## src/rtl/sqrt_sched_pkg.sv

```systemverilog
// sqrt_sched_pkg
// Shared types and constants for the round-robin square-root scheduler.
//   state_t   : scheduler FSM states
//   IN_W      : operand width
//   OUT_W     : result width, also the number of root iterations
//   SHIFT     : fixed-point scaling applied to the operand (op << SHIFT)
//   ch_width  : width of a channel index for a given channel count
package sqrt_sched_pkg;

  typedef enum logic [1:0] {
    IDLE = 2'd0,
    CALC = 2'd1,
    DONE = 2'd2
  } state_t;

  localparam int IN_W  = 8;
  localparam int OUT_W = 16;
  localparam int SHIFT = 16;

  // Channel index width; never narrower than one bit.
  function automatic int ch_width(input int n);
    return (n <= 2) ? 1 : $clog2(n);
  endfunction

endpackage

```

## src/rtl/sqrt_iter_unit.sv

```systemverilog
// sqrt_iter_unit
// Bit-serial square-root datapath. Computes floor(sqrt(operand << SHIFT)),
// one result bit per cycle, MSB first, over OUT_W cycles.
// Ports:
//   clk      in   clock, rising edge
//   rst_n    in   synchronous active-low reset; discards any calculation
//   start    in   load operand, clear y and the step counter, begin iterating
//   operand  in   IN_W-bit operand, sampled only when start is high
//   done     out  high during the cycle whose edge performs the last step
//   root     out  value y takes at the coming edge; equals the final root
//                 while done is high
module sqrt_iter_unit
  import sqrt_sched_pkg::*;
#(
  parameter int IN_W  = sqrt_sched_pkg::IN_W,
  parameter int OUT_W = sqrt_sched_pkg::OUT_W,
  parameter int SHIFT = sqrt_sched_pkg::SHIFT
) (
  input  logic             clk,
  input  logic             rst_n,
  input  logic             start,
  input  logic [IN_W-1:0]  operand,
  output logic             done,
  output logic [OUT_W-1:0] root
);

  // Square of an OUT_W-bit trial needs the full 2*OUT_W bits.
  localparam int SQ_W   = 2 * OUT_W;
  localparam int STEP_W = $clog2(OUT_W);

  logic [OUT_W-1:0]  y_reg;
  logic [OUT_W-1:0]  y_next;
  logic [STEP_W-1:0] step_reg;
  logic              run_reg;
  logic [SQ_W-1:0]   target_reg;

  logic [OUT_W-1:0]  bit_mask;
  logic [OUT_W-1:0]  trial;
  logic [SQ_W-1:0]   trial_sq;
  logic              last_step;

  // Step s decides result bit OUT_W-1-s.
  generate
    for (genvar gi = 0; gi < OUT_W; gi++) begin : g_mask
      assign bit_mask[gi] = (step_reg == STEP_W'(OUT_W - 1 - gi));
    end
  endgenerate

  always_comb begin
    trial    = y_reg | bit_mask;
    trial_sq = SQ_W'(trial) * SQ_W'(trial);
    y_next   = (trial_sq <= target_reg) ? trial : y_reg;
  end

  assign last_step = (step_reg == STEP_W'(OUT_W - 1));
  assign done      = run_reg && last_step;
  // The scheduler captures the result on the same edge as the last step,
  // so it takes the value being written rather than y_reg.
  assign root      = y_next;

  always_ff @(posedge clk) begin
    if (!rst_n) begin
      y_reg      <= '0;
      step_reg   <= '0;
      run_reg    <= 1'b0;
      target_reg <= '0;
    end else if (start) begin
      y_reg      <= '0;
      step_reg   <= '0;
      run_reg    <= 1'b1;
      target_reg <= SQ_W'(operand) << SHIFT;
    end else if (run_reg) begin
      y_reg <= y_next;
      if (last_step) begin
        run_reg <= 1'b0;
      end else begin
        step_reg <= step_reg + 1'b1;
      end
    end
  end

endmodule

```

## src/rtl/sqrt_sched.sv

```systemverilog
// sqrt_sched
// Round-robin scheduler sharing one bit-serial square-root engine among
// N_CH requesting channels. Returns floor(sqrt(op * 2^16)) as 8.8 fixed
// point, tagged with the channel index, over a valid/ready handshake.
// Ports:
//   clk        in   clock, rising edge
//   rst_n      in   synchronous active-low reset
//   req        in   per-channel request, held until ack
//   op_in      in   packed operands, channel k at [k*IN_W +: IN_W]
//   ack        out  one-cycle one-hot pulse: operand captured
//   busy       out  high whenever the FSM is not idle
//   res_valid  out  result available
//   res_ready  in   downstream accepts the result
//   res_data   out  root of the granted operand
//   res_ch     out  channel that produced res_data
module sqrt_sched
  import sqrt_sched_pkg::*;
#(
  parameter  int N_CH  = 4,
  parameter  int IN_W  = sqrt_sched_pkg::IN_W,
  parameter  int OUT_W = sqrt_sched_pkg::OUT_W,
  localparam int CH_W  = ch_width(N_CH)
) (
  input  logic                 clk,
  input  logic                 rst_n,
  input  logic [N_CH-1:0]      req,
  input  logic [N_CH*IN_W-1:0] op_in,
  output logic [N_CH-1:0]      ack,
  output logic                 busy,
  output logic                 res_valid,
  input  logic                 res_ready,
  output logic [OUT_W-1:0]     res_data,
  output logic [CH_W-1:0]      res_ch
);

  state_t            state_reg, state_next;
  logic [CH_W-1:0]   rr_ptr_reg, rr_ptr_next;
  logic [N_CH-1:0]   ack_reg, ack_next;
  logic [OUT_W-1:0]  res_data_reg, res_data_next;
  logic [CH_W-1:0]   res_ch_reg, res_ch_next;

  logic [IN_W-1:0]   op_arr [N_CH];
  logic [CH_W-1:0]   grant;
  logic [N_CH-1:0]   grant_onehot;
  logic              start;
  logic              iter_done;
  logic [OUT_W-1:0]  iter_root;

  generate
    for (genvar gi = 0; gi < N_CH; gi++) begin : g_ch
      assign op_arr[gi]       = op_in[gi*IN_W +: IN_W];
      assign grant_onehot[gi] = (grant == CH_W'(gi));
    end
  endgenerate

  // First requester at or after rr_ptr. Scanning offsets from the far end
  // down to zero lets the smallest offset overwrite the others.
  always_comb begin
    int idx;
    idx   = 0;
    grant = rr_ptr_reg;
    for (int off = N_CH - 1; off >= 0; off--) begin
      idx = int'(rr_ptr_reg) + off;
      if (idx >= N_CH) begin
        idx = idx - N_CH;
      end
      if (req[idx]) begin
        grant = CH_W'(idx);
      end
    end
  end

  always_comb begin
    state_next    = state_reg;
    rr_ptr_next   = rr_ptr_reg;
    ack_next      = '0;
    res_data_next = res_data_reg;
    res_ch_next   = res_ch_reg;
    start         = 1'b0;
    case (state_reg)
      IDLE: begin
        if (|req) begin
          start       = 1'b1;
          ack_next    = grant_onehot;
          res_ch_next = grant;
          rr_ptr_next = (grant == CH_W'(N_CH - 1)) ? '0 : grant + 1'b1;
          state_next  = CALC;
        end
      end
      CALC: begin
        if (iter_done) begin
          res_data_next = iter_root;
          state_next    = DONE;
        end
      end
      DONE: begin
        if (res_ready) begin
          state_next = IDLE;
        end
      end
      default: begin
        state_next = IDLE;
      end
    endcase
  end

  always_ff @(posedge clk) begin
    if (!rst_n) begin
      state_reg    <= IDLE;
      rr_ptr_reg   <= '0;
      ack_reg      <= '0;
      res_data_reg <= '0;
      res_ch_reg   <= '0;
    end else begin
      state_reg    <= state_next;
      rr_ptr_reg   <= rr_ptr_next;
      ack_reg      <= ack_next;
      res_data_reg <= res_data_next;
      res_ch_reg   <= res_ch_next;
    end
  end

  sqrt_iter_unit #(
    .IN_W  (IN_W),
    .OUT_W (OUT_W),
    .SHIFT (sqrt_sched_pkg::SHIFT)
  ) u_iter (
    .clk     (clk),
    .rst_n   (rst_n),
    .start   (start),
    .operand (op_arr[grant]),
    .done    (iter_done),
    .root    (iter_root)
  );

  // All outputs come straight from registers.
  assign ack       = ack_reg;
  assign busy      = (state_reg != IDLE);
  assign res_valid = (state_reg == DONE);
  assign res_data  = res_data_reg;
  assign res_ch    = res_ch_reg;

endmodule

```

## config.mk

```make
export PLATFORM = ihp-sg13g2
export DESIGN_NAME = sqrt_sched
export DESIGN_NICKNAME = d
export VERILOG_FILES = /design/src/rtl/sqrt_sched_pkg.sv /design/src/rtl/sqrt_iter_unit.sv /design/src/rtl/sqrt_sched.sv
export SDC_FILE = /design/constraint.sdc
export NUM_CORES = 1
export LEC_CHECK = 0
export BUFFER_PORTS_ARGS = -buffer_cell sg13g2_buf_4
export CORE_ASPECT_RATIO = 0.9
export CORE_MARGIN = 22
export CORE_UTILIZATION = 55
export CTS_CLUSTER_SIZE = 7
export DETAILED_ROUTE_END_ITERATION = 8
export PLACE_DENSITY = 0.72
export SLEW_MARGIN = 20
export SYNTH_ARGS = -nofsm -noshare
export SYNTH_HDL_FRONTEND = slang
export SYNTH_HIERARCHICAL = 1
export SYNTH_SLANG_ARGS = --single-unit
```

## constraint.sdc

```tcl
create_clock -name clk -period 8.1 [get_ports clk]
set_clock_uncertainty 0.15 [all_clocks]
set_input_delay 0.405 -clock clk [delete_from_list [all_inputs] [get_ports clk]]
set_output_delay 0.405 -clock clk [all_outputs]
set_load 0.01 [all_outputs]
```

# ---- Yosys cells after proc, flatten, opt, wreduce, memory -nomap -nowiden
# Cells that the tools add are included.
dict set report classes {
  n_addsub 9
  n_bitwise 4
  order_cmp 10
  muxes 34
  eq_ne 23
  n_mul 1
  n_reduce_logical 12
}
# cell count
set op_table {}
lappend op_table {{32-bit by 4-bit < comparator with 1-bit output, second input constant} 4}
lappend op_table {{32-bit two-way mux} 4}
lappend op_table {{4-bit == test, second input constant} 8}
lappend op_table {{32-bit by 24-bit less-or-equal comparator with 1-bit output} 1}
lappend op_table {{16-bit by 16-bit multiplier with 32-bit output} 1}
lappend op_table {{8-bit binary-select mux with 2-bit select} 1}
lappend op_table {{4-bit by 3-bit == test with 1-bit output, second input constant} 4}
lappend op_table {{16-bit two-way mux} 1}
lappend op_table {{2-bit two-way mux} 8}
lappend op_table {{8-bit two-way mux} 2}
lappend op_table {{16-bit bitwise OR} 1}
lappend op_table {{1-bit two-way mux} 13}
lappend op_table {{3-bit >= comparator, second input constant} 4}
lappend op_table {{3-bit by 3-bit subtractor with 4-bit output, second input constant} 3}
lappend op_table {{1-bit binary-select mux with 2-bit select} 4}
lappend op_table {{4-bit by 2-bit == test with 1-bit output, second input constant} 2}
lappend op_table {{2-bit by 2-bit adder with 3-bit output, second input constant} 2}
lappend op_table {{2-bit == test, second input constant} 3}
lappend op_table {{2-bit case mux with 3 select lines} 1}
lappend op_table {{2-bit AND reduction} 3}
lappend op_table {{3-bit AND reduction} 2}
lappend op_table {{4-bit by 1-bit adder with 4-bit output, second input constant} 1}
lappend op_table {{2-bit by 1-bit == test with 1-bit output, second input constant} 2}
lappend op_table {{4-bit by 1-bit == test with 1-bit output, second input constant} 1}
lappend op_table {{other kinds (14)} 17}
dict set report word_totals {
  out_inout_bits 24
  register_bits 55
  in_bits 39
}

# ---- Depth between registers and ports, before layout
dict set report logic_depth {
  word_depth 14
  mapped_depth 41
  depth_no_buf 29
}

# ---- By module
# Netlist, hierarchy kept.
# module cells_per_inst area_each_um2 seq_area_each_um2 instances
set modules_own_cells {}
lappend modules_own_cells {sqrt_iter_unit 2020 21296.6 1224.7 1}
lappend modules_own_cells {sqrt_sched 118 2565.6 1273.7 1}

# ---- Worst setup path after synthesis
# Ideal clock, no wire load.
dict set report synth_path {
  path_kind {register -> register}
  startpoint {reg u_iter.step_reg[3]}
  endpoint {reg res_data_reg[7] (netlist: res_data[7])}
  stages_incl_launch_ff 37
  arrival_time_ns 4.206
  setup_time_ns 0.117
  synth_period_minus_slack_ns 4.473
  slack_ns 3.627
  n_path_buf 7
  path_cell_list {dfrbpq_1 > buf_8 > buf_16 > buf_16 > nand3b_1 > a21o_1 > buf_4 > and2_1 > buf_4 > xnor2_1 > xnor2_1 > o21ai_1 > xnor2_1 > xnor2_1 > xnor2_1 > xnor2_1 > xor2_1 > xnor2_1 > mux2_1 > nor3_2 > nand4_1 > a21oi_1 > o21ai_1 > xor2_1 > o21ai_1 > a21o_1 > a21o_1 > a22oi_1 > a221oi_1 > nor3_2 > a221oi_1 > buf_4 > nor2_2 > buf_8 > o21ai_1 > mux2_1 > and2_1}
}
dict set report synth_via {
  elab_chain_cells 5
  word_cells_on_any_way 22
}
# element line_no
set synth_rtl {}
lappend synth_rtl {{from (decl)} sqrt_iter_unit.sv:33} ;# logic [STEP_W-1:0] step_reg;
lappend synth_rtl {{from (signal assigned)} sqrt_iter_unit.sv:77} ;# step_reg <= step_reg + 1'b1;
lappend synth_rtl {{4-bit == test (tied with other cells)} sqrt_iter_unit.sv:45} ;# assign bit_mask[gi] = (step_reg == STEP_W'(OUT_W - 1 - gi));
lappend synth_rtl {{16-bit bitwise OR (*)} sqrt_iter_unit.sv:50} ;# trial = y_reg | bit_mask;
lappend synth_rtl {{16-bit by 16-bit multiplier with 32-bit output} sqrt_iter_unit.sv:51} ;# trial_sq = SQ_W'(trial) * SQ_W'(trial);
lappend synth_rtl {{32-bit by 24-bit less-or-equal comparator with 1-bit output} sqrt_iter_unit.sv:52} ;# y_next = (trial_sq <= target_reg) ? trial : y_reg;
lappend synth_rtl {{16-bit two-way mux (*)} sqrt_iter_unit.sv:52}
lappend synth_rtl {{named net iter_root[7]} sqrt_sched.sv:47} ;# logic [OUT_W-1:0] iter_root;
lappend synth_rtl {{to (signal assigned)} sqrt_sched.sv:118} ;# res_data_reg <= res_data_next;
lappend synth_rtl {{to (decl)} sqrt_sched.sv:39} ;# logic [OUT_W-1:0] res_data_reg, res_data_next;
# The timed path passes the listed nets; every way through them passes the cells marked *.
# A chain may end at the register's enable or synchronous reset.

# ---- Final worst setup path
dict set report layout_path {
  startpoint {reg u_iter.step_reg[1]}
  endpoint {reg res_data_reg[0] (netlist: res_data[0])}
}
# The elaborated chain is that of the path after synthesis.

==> results.toml <==
[floorplan]
io_pins = 63
initial_core_util_pct = 55.3
tap_cells = 0
rows = 52
die_h_um = 242
die_w_um = 264
die_area_um2 = 63700
coreArea_um2 = 43100

[grt]
grt_pass1_vias = 13791
grt_usage_pct = 11.1
grt_max_degree = 9
grt-ovfl-total = 0
grt_pass1_wl_um = 86100
antenna_found_initial = 0

[cts]
clkTransAtPathRegs_ns = 0.04
cts_htree_levels = 3
cts_tree = "built"
ctsHoldBuffers = 0
clk_path_buf_depth = 2
postCtsSetupBuffers = 0
cts-resized-gates = 0
clkSinkCount = 51
cts_inserted_buffers = 9
clk_latency_ns = 0.19
cts-root-buf = "buf_8"

[layout]
final_nets = 2149
syn2layout_area_growth_pct = -1.68
final_area_um2 = 23500
drive_gt1_share_pct = 4.35
largest_reg_flops = 16
final_cells = 2113
diodes = 0

[logic_synthesis]
synth_area_um2 = 23900
ys_seq_elements = 51
ys.warnings.count = 4
synth_ff_type = "dfrbpq_1"
synth_cell_types = 40
yosysMostFrequentCell = "nand2_1"
synthTopCellsByArea = "dfrbpq_1 (10%), xnor2_1 (9.1%), o21ai_1 (7.6%)"
synthTopCellsByCount = "nand2_1 (229), o21ai_1 (201), nor2_1 (182)"
netlist_instances = 2138
avgSynthCellArea_um2 = 11.2
synth_top_area_cell = "dfrbpq_1"
ys_seq_area_share_pct = 10.5
yosys.area.top_type_share_pct = 10.5

[detailed_routing]
vias = 14409
viasPerCell = 6.82
drtIter0Drc = 1055
metal4_length_um = 3830
routed_wl_um = 54800
wl_metal3_um = 25100
first_pass_iters = 5
wire_per_inst_um = 25.9
drc = 0
ant_nets = 0
drt-metal2-wl_um = 25700

[sta]
setup_viol = 0
period_minus_slack_ns = 6.62
finalSetupTns_ns = 0
maxSlewViolCount = 0
post-route-period-util_pct = 81.7
grt_setup_unrepaired = "no"
slew_headroom_pct = 69.0
worstMarginPinSlew_ns = 0.777
fmax_mhz = 151
hold_viol_final = 0
drv_fanout = 0

[worst_setup_path]
reg2regPathDepth = 32
max_stage_delay_ns = 0.50
crit_fanout = 8
cp_slowest_cell = "a221oi_1"
worstPathRequired_ns = 8.02
r2r-start = "u_iter/step_reg[1]$_SDFFE_PP0P_"
r2r_slack_ns = 1.48
cp-start-kind = "flop"
worst_ep_arrival_time_ns = 6.54
r2r_end = "res_data[0]$_SDFFE_PN0P_"
path_class = "reg2reg"
end_kind = "flop"

[run_status]
outcome = "finished clean"

[power]
leakage_nw = 1310
ir_drop_mv = 1.64
p_per_area_nw_per_um2 = 25.5

[placed_design]
place.gp.congestion = 0.549
dpl.cell_count = 2099
io_buffers = 62
dpl-instance-area_um2 = 23200
hpwl_um = 45600

[worst_hold_path]
hold-path-cell-count = 2
whs_endpoint = "state_reg[0]$_SDFFE_PN0P_"
hp-start = "state_reg[0]$_SDFFE_PN0P_"
hold_class = "reg2reg"

[flow_run]
maxCapViolCount = 0
[cells in the final DEF (no fill, tap or decap), types with 71 or more instances in the layout]
cell     count
nand2_1    229
o21ai_1    201
nor2_1     182
a21oi_1    173
xnor2_1    149
buf_1      122
and2_1      79
inv_1       75
mux2_1      73
a21o_1      71
[layer usage]
layer | global-route usage (%) | part of all wire [%] | up-vias
Metal1 | - | - | 7170
Metal3 | 18.5 | 46 | 679
Metal4 | 0.528 | 7.0 | 23
Metal2 | 26.4 | 47 | 6537
Metal5 | 0 | 0.20 | -
[cell type report]
type | instances | area [um2]
multi-input cells | 1739 | 18200
clock buffers | 9 | 212
flip-flops and latches | 51 | 2500
fillers | 2646 | 19700
tie cells | 55 | 399
inverters | 70 | 381
clock inverters | 5 | 27.2
repair buffers | 184 | 1790
[per-stage QoR]
step / setup WS, ns / util (%) / hold WS (ns) / power [mW]
after floorplan: 3.63 / - / 0.133 / 0.427
after global placement: 1.83 / 53.9 / 0.153 / 0.442
after detailed placement: 1.56 / 53.9 / 0.163 / 0.444
after CTS: 1.53 / 54.4 / 0.172 / 0.601
after global routing: 0.902 / 54.4 / 0.195 / 0.618
final: 1.48 / 54.4 / 0.172 / 0.599
[critical path, delay by kind of cell, from the launching register on]
kind                      cells  cell delay, ns
DFF                           1            0.23
and+or+nand+nor               8            1.44
AOI/OAI and AO/OA            13            2.29
buffers and inverters         3            0.59
muxes                         2            0.40
xor gates and xnor gates      6            1.39
[report_power, final]
part | internal [mW] | total (mW) | switching (mW)
Clock | 0.0838 | 0.158 | 0.0730
Combinational | 0.0416 | 0.0863 | 0.0444
Sequential | 0.351 | 0.355 | 0.00354
[how the worst max path moves through the flow]
| stage | start | to | depth (start not counted) |
|---|---|---|---|
| 3_3_place_gp | u_iter/step_reg[1]$_SDFFE_PP0P_ | res_data[3]$_SDFFE_PN0P_ | 32 |
| 5_1_grt | u_iter/step_reg[1]$_SDFFE_PP0P_ | res_data[1]$_SDFFE_PN0P_ | 32 |
| 6_report | u_iter/step_reg[1]$_SDFFE_PP0P_ | res_data[0]$_SDFFE_PN0P_ | 32 |
| 3_5_place_dp | u_iter/step_reg[1]$_SDFFE_PP0P_ | res_data[0]$_SDFFE_PN0P_ | 32 |
| 4_1_cts | u_iter/step_reg[1]$_SDFFE_PP0P_ | res_data[0]$_SDFFE_PN0P_ | 32 |
| 2_1_floorplan | u_iter/step_reg[3]$_SDFFE_PP0P_ | res_data[7]$_SDFFE_PN0P_ | 36 |
[kinds of logic (layout without fill, tap and decap cells)]
logic type / Yosys count / in the layout / share of synthesized area, %
and+or+nand+nor: 899 / 899 / 33.2
xor gates and xnor gates: 203 / 203 / 12.3
other: 3 / 55 / 0.0912
muxes: 81 / 81 / 6.83
buffers and inverters: 345 / 268 / 13.3
AOI/OAI and AO/OA: 556 / 556 / 23.7
DFF: 51 / 51 / 10.5
No activity file was read; power rests on OpenSTA's default activity.
